File: src/rtl/prq_sched_if.sv
// Signal bundle between the PRQ front-end scheduler, its request sources,
// the PRQ itself and the match/unexpected consumers.
interface prq_sched_if #(
  parameter int MSG_WIDTH = 128
);
  logic                 proc_req_valid;
  logic                 proc_req_ready;
  logic [31:0]          proc_request;
  logic [31:0]          proc_data_ptr;
  logic                 net_msg_valid;
  logic                 net_msg_ready;
  logic [MSG_WIDTH-1:0] net_msg;
  logic                 prq_insert;
  logic                 prq_find;
  logic [31:0]          prq_request;
  logic [31:0]          prq_data_ptr;
  logic [MSG_WIDTH-1:0] prq_message;
  logic                 prq_found;
  logic                 prq_not_found;
  logic                 prq_full;
  logic [31:0]          prq_posted_request;
  logic                 match_valid;
  logic                 match_ready;
  logic [31:0]          match_request;
  logic [MSG_WIDTH-1:0] match_message;
  logic                 unexp_valid;
  logic                 unexp_ready;
  logic [MSG_WIDTH-1:0] unexp_message;
  logic                 busy;
  logic                 err_timeout;

  modport master (
    input  proc_req_valid, proc_request, proc_data_ptr,
    input  net_msg_valid, net_msg,
    input  prq_found, prq_not_found, prq_full, prq_posted_request,
    input  match_ready, unexp_ready,
    output proc_req_ready, net_msg_ready,
    output prq_insert, prq_find, prq_request, prq_data_ptr, prq_message,
    output match_valid, match_request, match_message,
    output unexp_valid, unexp_message,
    output busy, err_timeout
  );

  modport slave (
    output proc_req_valid, proc_request, proc_data_ptr,
    output net_msg_valid, net_msg,
    output prq_found, prq_not_found, prq_full, prq_posted_request,
    output match_ready, unexp_ready,
    input  proc_req_ready, net_msg_ready,
    input  prq_insert, prq_find, prq_request, prq_data_ptr, prq_message,
    input  match_valid, match_request, match_message,
    input  unexp_valid, unexp_message,
    input  busy, err_timeout
  );
endinterface

File: src/rtl/prq_sched.sv
// PRQ front-end scheduler: round-robin between processor receives and network
// headers, one PRQ operation at a time, routing find results to match/unexpected.
module prq_sched #(
  parameter int MSG_WIDTH    = 128,
  parameter int INSERT_GAP   = 6,
  parameter int FIND_TIMEOUT = 4095
) (
  input  logic        clk,
  input  logic        rst,
  prq_sched_if.master bus
);
  localparam int GAP_W = $clog2(INSERT_GAP + 1);
  localparam int FTO_W = $clog2(FIND_TIMEOUT + 1);
  localparam logic [GAP_W-1:0] GAP_LAST = GAP_W'(INSERT_GAP - 1);
  localparam logic [FTO_W-1:0] FTO_MAX  = FTO_W'(FIND_TIMEOUT);

  typedef enum logic [2:0] {
    S_IDLE, S_INS_ISSUE, S_INS_WAIT, S_FIND_ISSUE, S_FIND_WAIT, S_MATCH_OUT, S_UNEXP_OUT
  } state_t;

  state_t               r_state;
  logic                 r_last_net;
  logic [GAP_W-1:0]     r_gap_cnt;
  logic [FTO_W-1:0]     r_find_cnt;
  logic                 r_insert;
  logic                 r_find;
  logic [31:0]          r_request;
  logic [31:0]          r_data_ptr;
  logic [MSG_WIDTH-1:0] r_message;
  logic [31:0]          r_match_request;
  logic                 r_match_valid;
  logic                 r_unexp_valid;
  logic                 r_busy;
  logic                 r_err_timeout;

  logic w_proc_elig, w_net_elig, w_gnt_proc, w_gnt_net, w_idle;
  logic w_proc_xfer, w_net_xfer;

  // A full PRQ only holds back inserts; on a tie the source not served last wins.
  assign w_proc_elig = bus.proc_req_valid && !bus.prq_full;
  assign w_net_elig  = bus.net_msg_valid;
  assign w_gnt_proc  = w_proc_elig && (!w_net_elig || r_last_net);
  assign w_gnt_net   = w_net_elig && (!w_proc_elig || !r_last_net);
  assign w_idle      = (r_state == S_IDLE) && !rst;

  assign bus.proc_req_ready = w_idle && w_gnt_proc;
  assign bus.net_msg_ready  = w_idle && w_gnt_net;
  assign w_proc_xfer        = bus.proc_req_valid && bus.proc_req_ready;
  assign w_net_xfer         = bus.net_msg_valid && bus.net_msg_ready;

  assign bus.prq_insert    = r_insert;
  assign bus.prq_find      = r_find;
  assign bus.prq_request   = r_request;
  assign bus.prq_data_ptr  = r_data_ptr;
  assign bus.prq_message   = r_message;
  assign bus.match_valid   = r_match_valid;
  assign bus.match_request = r_match_request;
  assign bus.match_message = r_message;
  assign bus.unexp_valid   = r_unexp_valid;
  assign bus.unexp_message = r_message;
  assign bus.busy          = r_busy;
  assign bus.err_timeout   = r_err_timeout;

  always_ff @(posedge clk) begin
    if (rst) begin
      r_state         <= S_IDLE;
      r_last_net      <= 1'b1;
      r_gap_cnt       <= '0;
      r_find_cnt      <= '0;
      r_insert        <= 1'b0;
      r_find          <= 1'b0;
      r_request       <= '0;
      r_data_ptr      <= '0;
      r_message       <= '0;
      r_match_request <= '0;
      r_match_valid   <= 1'b0;
      r_unexp_valid   <= 1'b0;
      r_busy          <= 1'b0;
      r_err_timeout   <= 1'b0;
    end else begin
      r_insert      <= 1'b0;
      r_find        <= 1'b0;
      r_err_timeout <= 1'b0;
      case (r_state)
        S_IDLE: begin
          if (w_proc_xfer) begin
            r_request  <= bus.proc_request;
            r_data_ptr <= bus.proc_data_ptr;
            r_last_net <= 1'b0;
            r_insert   <= 1'b1;
            r_busy     <= 1'b1;
            r_state    <= S_INS_ISSUE;
          end else if (w_net_xfer) begin
            r_message  <= bus.net_msg;
            r_last_net <= 1'b1;
            r_find     <= 1'b1;
            r_busy     <= 1'b1;
            r_state    <= S_FIND_ISSUE;
          end
        end
        S_INS_ISSUE: begin
          r_gap_cnt <= '0;
          r_state   <= S_INS_WAIT;
        end
        S_INS_WAIT: begin
          if (r_gap_cnt == GAP_LAST) begin
            r_busy  <= 1'b0;
            r_state <= S_IDLE;
          end else begin
            r_gap_cnt <= r_gap_cnt + GAP_W'(1);
          end
        end
        S_FIND_ISSUE: begin
          r_find_cnt <= '0;
          r_state    <= S_FIND_WAIT;
        end
        // found takes priority over not_found; a silent PRQ drops the message
        S_FIND_WAIT: begin
          if (bus.prq_found) begin
            r_match_request <= bus.prq_posted_request;
            r_match_valid   <= 1'b1;
            r_state         <= S_MATCH_OUT;
          end else if (bus.prq_not_found) begin
            r_unexp_valid <= 1'b1;
            r_state       <= S_UNEXP_OUT;
          end else if (r_find_cnt == FTO_MAX) begin
            r_err_timeout <= 1'b1;
            r_busy        <= 1'b0;
            r_state       <= S_IDLE;
          end else begin
            r_find_cnt <= r_find_cnt + FTO_W'(1);
          end
        end
        S_MATCH_OUT: begin
          if (bus.match_ready) begin
            r_match_valid <= 1'b0;
            r_busy        <= 1'b0;
            r_state       <= S_IDLE;
          end
        end
        S_UNEXP_OUT: begin
          if (bus.unexp_ready) begin
            r_unexp_valid <= 1'b0;
            r_busy        <= 1'b0;
            r_state       <= S_IDLE;
          end
        end
        default: begin
          r_busy  <= 1'b0;
          r_state <= S_IDLE;
        end
      endcase
    end
  end
endmodule

File: src/flat_wrapper.sv
// flat-port wrapper written by rule: the top's interface ports become plain ports
module prq_sched_flat 
#(
  parameter int MSG_WIDTH    = 128,
  parameter int INSERT_GAP   = 6,
  parameter int FIND_TIMEOUT = 4095
)
  (clk, rst, bus_proc_req_valid, bus_proc_request, bus_proc_data_ptr, bus_net_msg_valid, bus_net_msg, bus_prq_found, bus_prq_not_found, bus_prq_full, bus_prq_posted_request, bus_match_ready, bus_unexp_ready, bus_proc_req_ready, bus_net_msg_ready, bus_prq_insert, bus_prq_find, bus_prq_request, bus_prq_data_ptr, bus_prq_message, bus_match_valid, bus_match_request, bus_match_message, bus_unexp_valid, bus_unexp_message, bus_busy, bus_err_timeout);
  prq_sched_if #(.MSG_WIDTH(MSG_WIDTH)) bus_i ();
  input  logic clk;
  input  logic rst;
  input wire logic [$bits(bus_i.proc_req_valid)-1:0] bus_proc_req_valid;
  input wire logic [$bits(bus_i.proc_request)-1:0] bus_proc_request;
  input wire logic [$bits(bus_i.proc_data_ptr)-1:0] bus_proc_data_ptr;
  input wire logic [$bits(bus_i.net_msg_valid)-1:0] bus_net_msg_valid;
  input wire logic [$bits(bus_i.net_msg)-1:0] bus_net_msg;
  input wire logic [$bits(bus_i.prq_found)-1:0] bus_prq_found;
  input wire logic [$bits(bus_i.prq_not_found)-1:0] bus_prq_not_found;
  input wire logic [$bits(bus_i.prq_full)-1:0] bus_prq_full;
  input wire logic [$bits(bus_i.prq_posted_request)-1:0] bus_prq_posted_request;
  input wire logic [$bits(bus_i.match_ready)-1:0] bus_match_ready;
  input wire logic [$bits(bus_i.unexp_ready)-1:0] bus_unexp_ready;
  output wire logic [$bits(bus_i.proc_req_ready)-1:0] bus_proc_req_ready;
  output wire logic [$bits(bus_i.net_msg_ready)-1:0] bus_net_msg_ready;
  output wire logic [$bits(bus_i.prq_insert)-1:0] bus_prq_insert;
  output wire logic [$bits(bus_i.prq_find)-1:0] bus_prq_find;
  output wire logic [$bits(bus_i.prq_request)-1:0] bus_prq_request;
  output wire logic [$bits(bus_i.prq_data_ptr)-1:0] bus_prq_data_ptr;
  output wire logic [$bits(bus_i.prq_message)-1:0] bus_prq_message;
  output wire logic [$bits(bus_i.match_valid)-1:0] bus_match_valid;
  output wire logic [$bits(bus_i.match_request)-1:0] bus_match_request;
  output wire logic [$bits(bus_i.match_message)-1:0] bus_match_message;
  output wire logic [$bits(bus_i.unexp_valid)-1:0] bus_unexp_valid;
  output wire logic [$bits(bus_i.unexp_message)-1:0] bus_unexp_message;
  output wire logic [$bits(bus_i.busy)-1:0] bus_busy;
  output wire logic [$bits(bus_i.err_timeout)-1:0] bus_err_timeout;
  assign bus_i.proc_req_valid = bus_proc_req_valid;
  assign bus_i.proc_request = bus_proc_request;
  assign bus_i.proc_data_ptr = bus_proc_data_ptr;
  assign bus_i.net_msg_valid = bus_net_msg_valid;
  assign bus_i.net_msg = bus_net_msg;
  assign bus_i.prq_found = bus_prq_found;
  assign bus_i.prq_not_found = bus_prq_not_found;
  assign bus_i.prq_full = bus_prq_full;
  assign bus_i.prq_posted_request = bus_prq_posted_request;
  assign bus_i.match_ready = bus_match_ready;
  assign bus_i.unexp_ready = bus_unexp_ready;
  assign bus_proc_req_ready = bus_i.proc_req_ready;
  assign bus_net_msg_ready = bus_i.net_msg_ready;
  assign bus_prq_insert = bus_i.prq_insert;
  assign bus_prq_find = bus_i.prq_find;
  assign bus_prq_request = bus_i.prq_request;
  assign bus_prq_data_ptr = bus_i.prq_data_ptr;
  assign bus_prq_message = bus_i.prq_message;
  assign bus_match_valid = bus_i.match_valid;
  assign bus_match_request = bus_i.match_request;
  assign bus_match_message = bus_i.match_message;
  assign bus_unexp_valid = bus_i.unexp_valid;
  assign bus_unexp_message = bus_i.unexp_message;
  assign bus_busy = bus_i.busy;
  assign bus_err_timeout = bus_i.err_timeout;
  prq_sched #(.MSG_WIDTH(MSG_WIDTH), .INSERT_GAP(INSERT_GAP), .FIND_TIMEOUT(FIND_TIMEOUT)) u_core (.clk(clk), .rst(rst), .bus(bus_i));
endmodule
File: config.mk
export PLATFORM = ihp-sg13g2
export DESIGN_NAME = prq_sched_flat
export DESIGN_NICKNAME = d
export VERILOG_FILES = /design/src/rtl/prq_sched_if.sv /design/src/rtl/prq_sched.sv /design/src/flat_wrapper.sv
export SDC_FILE = /design/constraint.sdc
export NUM_CORES = 1
export LEC_CHECK = 0
export ABC_AREA = 0
export BUFFER_PORTS_ARGS = -buffer_cell sg13g2_buf_2
export CELL_PAD_IN_SITES_DETAIL_PLACEMENT = 1
export CELL_PAD_IN_SITES_GLOBAL_PLACEMENT = 2
export CORE_MARGIN = 20
export CORE_UTILIZATION = 29
export DETAILED_ROUTE_END_ITERATION = 12
export HOLD_SLACK_MARGIN = 0.15
export PLACE_DENSITY_LB_ADDON = 0.1
export SYNTH_ARGS = -nofsm -noshare
export SYNTH_HDL_FRONTEND = slang
export SYNTH_SLANG_ARGS = --single-unit
File: constraint.sdc
create_clock -name clk -period 2.1 [get_ports clk]
set_input_delay 0.42 -clock clk [delete_from_list [all_inputs] [get_ports clk]]
set_output_delay 0.42 -clock clk [all_outputs]
set_load 0.1 [all_outputs]
File: ihp-sg13g2_excerpts/config.mk
# Excerpt of ihp-sg13g2/config.mk
# A value set with ?= is a default, which the design's own settings replace.
export DONT_USE_CELLS += \
sg13g2_lgcp_1 \
sg13g2_sighold \
sg13g2_slgcp_1 \
sg13g2_dfrbp_2
export IO_PLACER_V ?= Metal2
export IO_PLACER_H ?= Metal3
export MIN_ROUTING_LAYER    ?= Metal2
export MAX_ROUTING_LAYER    ?= Metal5
File: ihp-sg13g2_excerpts/tech.lef
# Excerpt of ihp-sg13g2/lef/sg13g2_tech.lef
LAYER Metal1
  TYPE ROUTING ;
  DIRECTION HORIZONTAL ;
  PITCH 0.42 ;
  WIDTH 0.16 ;
END Metal1
LAYER Metal2
  TYPE ROUTING ;
  DIRECTION VERTICAL ;
  PITCH 0.48 ;
  WIDTH 0.20 ;
END Metal2
LAYER Metal3
  TYPE ROUTING ;
  DIRECTION HORIZONTAL ;
  PITCH 0.42 ;
  WIDTH 0.20 ;
END Metal3
LAYER Metal4
  TYPE ROUTING ;
  DIRECTION VERTICAL ;
  PITCH 0.48 ;
  WIDTH 0.20 ;
END Metal4
LAYER Metal5
  TYPE ROUTING ;
  DIRECTION HORIZONTAL ;
  PITCH 0.42 ;
  WIDTH 0.20 ;
END Metal5
# Excerpt of ihp-sg13g2/lef/sg13g2_stdcell.lef
SITE CoreSite
  CLASS CORE ;
  SIZE 0.48 BY 3.78 ;
END CoreSite
File: ihp-sg13g2_excerpts/setRC.tcl
# Excerpt of ihp-sg13g2/setRC.tcl
# Resistance in kohm and capacitance in pF, per um of wire. Final timing uses extracted values instead.
set_layer_rc -layer Metal2 -resistance 2.53519E-03 -capacitance 1.69121E-04
set_layer_rc -layer Metal3 -resistance 1.54329E-03 -capacitance 1.82832E-04
set_layer_rc -layer Metal4 -resistance 6.31424E-04 -capacitance 1.66454E-04
set_layer_rc -layer Metal5 -resistance 6.84051E-04 -capacitance 8.57431E-05
set_wire_rc -signal -resistance 2.07259E-03 -capacitance 1.73072E-04
set_wire_rc -clock -resistance 2.48603E-03 -capacitance 1.44812E-04
File: ihp-sg13g2_excerpts/cells.lib
/* Excerpt of the cell library that the flow read, with its values unchanged. Cells: for some kinds
   of gate, the type with the most total area after synthesis. It also covers part of the worst
   setup path after synthesis. Some of that path's arcs have their delay table, with only the index
   points near the path's slews and loads. The other tables are samples, cut to their first index
   points. Everything else is left out. */
/* ihp-sg13g2/lib/sg13g2_stdcell_typ_1p20V_25C.lib */
library (sg13g2_stdcell_typ_1p20V_25C) {
  delay_model : table_lookup;
  capacitive_load_unit (1,pf);
  leakage_power_unit : "1pW";
  time_unit : "1ns";
  voltage_unit : "1V";
  nom_temperature : 25;
  nom_voltage : 1.2;
  operating_conditions (sg13g2_stdcell_typ_1p20V_25C) {
    process : 1;
    temperature : 25;
    voltage : 1.2;
  }
  lu_table_template (TIMING_DELAY_7x7ds1) {
    variable_1 : input_net_transition;
    variable_2 : total_output_net_capacitance;
  }
  power_lut_template (passive_POWER_7x1ds1) {
    variable_1 : input_transition_time;
  }
  cell (sg13g2_and2_1) {
    area : 9.072;
    pin (X) {
      direction : "output";
      function : "(A*B)";
      max_capacitance : 0.3;
      timing () {
        related_pin : "A";
        timing_sense : positive_unate;
        timing_type : combinational;
        cell_rise (TIMING_DELAY_7x7ds1) {
          index_1 ("0.0186, 0.0966");
          index_2 ("0.001, 0.0234");
          values ( \
            "0.0662975, 0.135082", \
            "0.0984872, 0.168245" \
          );
        }
      }
    }
    pin (A) {
      direction : "input";
      capacitance : 0.00254256;
    }
    pin (B) {
      direction : "input";
      capacitance : 0.00253612;
    }
  }
  cell (sg13g2_and3_1) {
    area : 12.7008;
    pin (X) {
      direction : "output";
      function : "(A*B*C)";
      max_capacitance : 0.3;
      timing () {
        related_pin : "B";
        timing_sense : positive_unate;
        timing_type : combinational;
        cell_rise (TIMING_DELAY_7x7ds1) {
          index_1 ("0.0966, 0.174");
          index_2 ("0.001, 0.0234");
          values ( \
            "0.129781, 0.205969", \
            "0.152556, 0.230409" \
          );
        }
      }
    }
    pin (A) {
      direction : "input";
      capacitance : 0.00253572;
    }
    pin (B) {
      direction : "input";
      capacitance : 0.00251441;
    }
    pin (C) {
      direction : "input";
      capacitance : 0.00252248;
    }
  }
  cell (sg13g2_buf_1) {
    area : 7.2576;
    cell_leakage_power : 110.317;
    pin (X) {
      direction : "output";
      function : "A";
      max_capacitance : 0.3;
      timing () {
        related_pin : "A";
        timing_sense : positive_unate;
        timing_type : combinational;
        cell_rise (TIMING_DELAY_7x7ds1) {
          index_1 ("0.0186, 0.0966");
          index_2 ("0.001, 0.0234");
          values ( \
            "0.0497009, 0.115315", \
            "0.0829743, 0.149228" \
          );
        }
      }
    }
    pin (A) {
      direction : "input";
      capacitance : 0.00226339;
    }
  }
  cell (sg13g2_buf_2) {
    area : 9.072;
    pin (X) {
      direction : "output";
      function : "A";
      max_capacitance : 0.6;
      timing () {
        related_pin : "A";
        timing_sense : positive_unate;
        timing_type : combinational;
        cell_rise (TIMING_DELAY_7x7ds1) {
          index_1 ("0.0186, 0.0966");
          index_2 ("0.001, 0.0468, 0.078, 0.1296, 0.216, 0.36");
          values ( \
            "0.0560683, 0.126202, 0.169967, 0.241918, 0.362315, 0.562233", \
            "0.0935084, 0.164723, 0.20844, 0.280341, 0.400506, 0.601202" \
          );
        }
      }
    }
    pin (A) {
      direction : "input";
      capacitance : 0.00261926;
    }
  }
  cell (sg13g2_dfrbpq_1) {
    area : 48.9888;
    cell_leakage_power : 510.516;
    pin (Q) {
      direction : "output";
      function : "IQ";
      max_capacitance : 0.3;
    }
    pin (CLK) {
      direction : "input";
      capacitance : 0.00276968;
      internal_power () {
        rise_power (passive_POWER_7x1ds1) {
          index_1 ("0.0186, 0.0966, 0.174");
          values ( \
            "0.0110468, 0.0106605, 0.0106869" \
          );
        }
      }
    }
    pin (D) {
      direction : "input";
      capacitance : 0.00141962;
    }
    pin (RESET_B) {
      direction : "input";
      capacitance : 0.00508666;
    }
    ff (IQ,IQN) {
      clear : "RESET_B'";
      clocked_on : "CLK";
      next_state : "D";
    }
  }
  cell (sg13g2_nand2_1) {
    area : 7.2576;
    cell_leakage_power : 81.2456;
    pin (Y) {
      direction : "output";
      function : "!(A*B)";
      max_capacitance : 0.3;
    }
    pin (A) {
      direction : "input";
      capacitance : 0.00288593;
    }
    pin (B) {
      direction : "input";
      capacitance : 0.00297812;
    }
  }
  cell (sg13g2_nor2b_1) {
    area : 9.072;
    pin (Y) {
      direction : "output";
      function : "!(A+!B_N)";
      max_capacitance : 0.3;
      timing () {
        related_pin : "B_N";
        timing_sense : positive_unate;
        timing_type : combinational;
        cell_rise (TIMING_DELAY_7x7ds1) {
          index_1 ("0.0186, 0.0966");
          index_2 ("0.001, 0.0234");
          values ( \
            "0.0718906, 0.203199", \
            "0.105429, 0.236985" \
          );
        }
      }
    }
    pin (A) {
      direction : "input";
      capacitance : 0.00292348;
    }
    pin (B_N) {
      direction : "input";
      capacitance : 0.00226593;
    }
  }
}
Cells and area after synthesis, for the excerpt's cell types.
Instances and area: dfrbpq_1 (number 249, area 12198.2 um2); nand2_1 (number 398, area 2888.5 um2); buf_1 (number 295, area 2141.0 um2); buf_2 (number 44, area 399.2 um2); nor2b_1 (number 11, area 99.8 um2); and2_1 (number 9, area 81.6 um2); and3_1 (number 1, area 12.7 um2); types not in the excerpt (24) (number 414, area 3871.8 um2); all cells (number 1421, area 21692.8 um2).

Worst setup path after synthesis, arc by arc. No wires, ideal clock.

Path kind: input to output. Input arrival: 0.4200 ns.

Arc by arc: nor2b_1 (pins B_N->Y, transitions rise->rise, input transition 0.0000 ns, fanout 4, output load 0.0118 pF, cell delay 0.1270 ns, arrival at the output 0.5470 ns); and3_1 (pins B->X, transitions rise->rise, input transition 0.1142 ns, fanout 3, output load 0.0086 pF, cell delay 0.1610 ns, arrival at the output 0.7080 ns); and2_1 (pins A->X, transitions rise->rise, input transition 0.0546 ns, fanout 1, output load 0.0023 pF, cell delay 0.0852 ns, arrival at the output 0.7931 ns); buf_1 (pins A->X, transitions rise->rise, input transition 0.0260 ns, fanout 3, output load 0.0076 pF, cell delay 0.0723 ns, arrival at the output 0.8654 ns); buf_2 (pins A->X, transitions rise->rise, input transition 0.0413 ns, fanout 10, output load 0.0266 pF, cell delay 0.1064 ns, arrival at the output 0.9718 ns); buf_2 (pins A->X, transitions rise->rise, input transition 0.0654 ns, fanout 10, output load 0.1312 pF, cell delay 0.2672 ns, arrival at the output 1.2390 ns).

Data arrival time: 1.2390 ns. Data required time: 1.6800 ns. Path slack: 0.4410 ns.

==> impl_metrics.py <==
metrics = {
    "outcome": {
        "outcome": "complete, no violations",
    },
    "floorplanning": {
        "start_util_pct": 29.6,
        "die_w_um": 314,
        "die_h_um": 314,
        "n_tap_cell": 0,
        "dieArea_um2": 98300,
        "core_area_um2": 73300,
        "io_pins": 721,
        "rows": 71,
    },
    "layout": {
        "num_antenna_cells": 0,
        "layout-drive-gt1-share_pct": 35.5,
        "area_growth_pct": 39.2,
        "final_nets": 2450,
        "nFillCells": 5339,
    },
    "worst_hold_path": {
        "hold_path_startpoint": "bus_proc_request[4]",
        "holdPathStages": 3,
        "min_path_type": "primary input to flip-flop",
    },
    "cts": {
        "clk_latency_ns": 0.31,
        "cts_max_level": 3,
        "cts_tree": "done",
        "cts_resized": 0,
        "cts_setup_buffers": 0,
        "path_clk_slew_ns": 0.03,
        "clockBufferDepth": 3,
        "cts.sink_count": 249,
        "cts_root_buf": "buf_8",
        "postCtsHoldBufs": 0,
        "numCtsBuffers": 41,
    },
    "logic_synthesis": {
        "yosys-top-cells-area": "dfrbpq_1 (56%), nand2_1 (13%), buf_1 (9.9%)",
        "synth-seq-cells": 249,
        "yosysTopAreaCellShare_pct": 56.2,
        "synthCells": 1421,
        "synth.most_common_cell": "nand2_1",
        "ys_types": 31,
        "synth_top_cell_by_area": "dfrbpq_1",
        "synthFlopType": "dfrbpq_1",
        "postSynthAreaPerCell_um2": 15.3,
        "synth_compound_area_share_pct": 11.7,
        "yosysSeqAreaShare_pct": 56.2,
        "synthMuxAreaShare_pct": 0.167,
        "syn_area_um2": 21700,
        "synth_comb_area_leader": "simple AND/OR/NAND/NOR gates",
        "synth_common_cells": "nand2_1 (398), buf_1 (295), dfrbpq_1 (249)",
        "ys_warn_count": 1,
        "synthSimpleGateAreaFrac_pct": 19.3,
        "synth_xor_area_share_pct": 0,
    },
    "worst_setup_path": {
        "path_cells": "buf_2 -> nor2b_1 -> and3_1 -> and2_1 -> buf_8 -> buf_16",
        "critPathCaptureType": "output pin",
        "crit_fanout": 6,
        "critPathTopFamily": "simple AND/OR/NAND/NOR gates",
        "cp_slowest_cell": "nor2b_1",
        "path_buf_inv": 3,
        "setup.worst_path.start": "bus_proc_req_valid",
        "reg2reg_depth": 9,
        "criticalPathCategory": "primary input to output pin",
        "max_stage_delay_ns": 0.27,
        "worst-path-stages": 6,
        "crit_required_ns": 1.68,
        "r2r_start": "u_core.r_state[1]$_SDFFE_PP0P_",
        "critPathArrivalTime_ns": 1.36,
        "cp-start-kind": "primary input",
    },
    "power": {
        "seq_power_share_pct": 49.0,
        "powerDensity_nw_per_um2": 471,
        "combPwrFrac_pct": 22.6,
        "irDropWorstVdd_v": 0.0188,
        "p_sw_share_pct": 29.5,
        "p_int_mw": 10.0,
        "leakage_nw": 2670,
        "finalPower_mw": 14.2,
        "clockPowerShare_pct": 28.4,
        "p_sw_mw": 4.19,
    },
    "drt": {
        "drt_wl_total_mm": 72.9,
        "vias_per_cell": 5.02,
        "drc": 0,
        "vias": 11100,
        "antenna_left": 0,
        "wl_per_cell_um": 32.9,
        "drtIter0Drc": 369,
        "dr.pass1.iters": 4,
    },
    "global_route": {
        "antenna_found_initial": 0,
        "grt_overflow": 0,
        "grt_pass1_wl_mm": 101,
        "grt_max_degree": 9,
        "grt_pass1_vias": 11800,
        "grt_usage_pct": 9.25,
    },
    "timing": {
        "rsz0062_at_grt": "no",
        "maxSlewViolCount": 0,
        "skew_ns": 0.00916,
        "tightest_slew_ns": 0.354,
        "finalCriticalPeriod_ns": 1.78,
        "hold_viol_final": 0,
        "relSlewSlack_pct": 85.9,
        "fin_crit_sh_pct": 85.0,
        "max_freq_mhz": 560,
        "drv_fanout": 0,
        "fin_tns_setup_ns": 0,
        "setup_viol": 0,
    },
    "place": {
        "place_congestion": 0.637,
        "port_buffers": 720,
        "hpwl_mm": 62.3,
    },
    "flow_run": {
        "drv_cap": 0,
    },
}
[metrics by stage]
stage | util, % | instance area (um2) | worst slack, ns | cells | hold slack (ns)
5_1_grt | 41.2 | 30200 | 0.190 | 2217 | 0.226
3_5_place_dp | 38.9 | 28500 | 0.208 | 2174 | 0.286
4_1_cts | 41.2 | 30200 | 0.295 | 2217 | 0.228
6_report | 41.2 | 30200 | 0.316 | 2217 | 0.271
3_3_place_gp | 38.9 | 28500 | 0.254 | 2174 | 0.282
2_1_floorplan | - | 23500 | 0.441 | 1669 | 0.264
[power groups by stage]
stage	Clock (mW)	Combinational, mW	Sequential [mW]
final	4.05	3.22	6.97
after global routing	4.31	3.35	7.00
after CTS	4.14	3.23	6.98
after detailed placement	0	3.23	7.03
after global placement	0	3.22	7.02
after floorplan	0	1.64	7.85
[layer usage]
| metal | track usage (%) | wire length (um) | vias to the layer above | share of wire [%] |
|---|---|---|---|---|
| Metal5 | 0 | 0 | - | 0 |
| Metal2 | 23.4 | 40300 | 5171 | 55 |
| Metal1 | - | - | 5884 | - |
| Metal3 | 14.5 | 31900 | 76 | 44 |
| Metal4 | 0 | 753 | 0 | 1.0 |
[worst reg2reg max path: stages (launching register included)]
cell and delay [ns]:
dfrbpq_1 0.26, nor3_2 0.18, nand2_1 0.11, nand2b_1 0.21
inv_4 0.09, buf_8 0.10, buf_1 0.13, buf_1 0.21
nand2_1 0.11, a21oi_1 0.07
[kinds of logic (layout without fill, tap and decap cells)]
group                  Yosys count  count (layout)
DFF                            249             249
other                            1             249
AOI/OAI and AO/OA              277             277
muxes                            2               2
and+or+nand+nor                536             536
buffers and inverters          356             904
[state kept, by name, indices dropped and copies added, names as in the netlist, 3 cells and up]
| signal | cells |
|---|---|
| u_core.r_state | 3 |
| u_core.bus.match_message | 128 |
| u_core.r_gap_cnt | 3 |
| u_core.bus.prq_data_ptr | 32 |
| u_core.bus.prq_request | 32 |
| u_core.r_find_cnt | 12 |
| u_core.bus.match_request | 32 |
[final timing paths]
check	to	slack, ns
worst max-delay path	bus_proc_req_ready	0.32
worst min-delay path	u_core.bus.prq_request[4]$_SDFFE_PP0P_	0.27
worst max register to register	u_core.bus.match_message[107]$_SDFFE_PP0P_	0.50
worst min register to register	u_core.r_find_cnt[11]$_SDFFE_PP0P_	0.29
[final cells by class]
cell class / count / area [um2] / share of cell area [%]
clock buffer: 42 / 1710 / 5.66
tie: 249 / 1810 / 5.98
clock inverter: 1 / 5.44 / 0.0180
multi-input combinational: 815 / 6750 / 22.4
inverter: 9 / 54.4 / 0.180
sequential: 249 / 12200 / 40.4
timing repair buffer: 852 / 7670 / 25.4
[layout by cell type, fill, tap and decap left out, types with 2 or more instances in the layout]
cell,netlist,layout
buf_2,44,730
nand2_1,398,398
dfrbpq_1,249,249
tiehi,1,249
a21oi_1,185,185
buf_1,295,114
o21ai_1,86,86
nand2b_1,68,68
buf_16,0,35
buf_8,3,14
nor2_1,13,13
nor2b_1,11,11
and2_1,9,9
inv_1,8,9
nand4_1,7,7
nand3_1,7,7
nor3_1,6,6
or2_1,5,5
a22oi_1,4,4
or4_1,3,3
nor3_2,2,2
nor2_2,2,2
mux2_1,2,2
(Power assumes the default switching activity.)
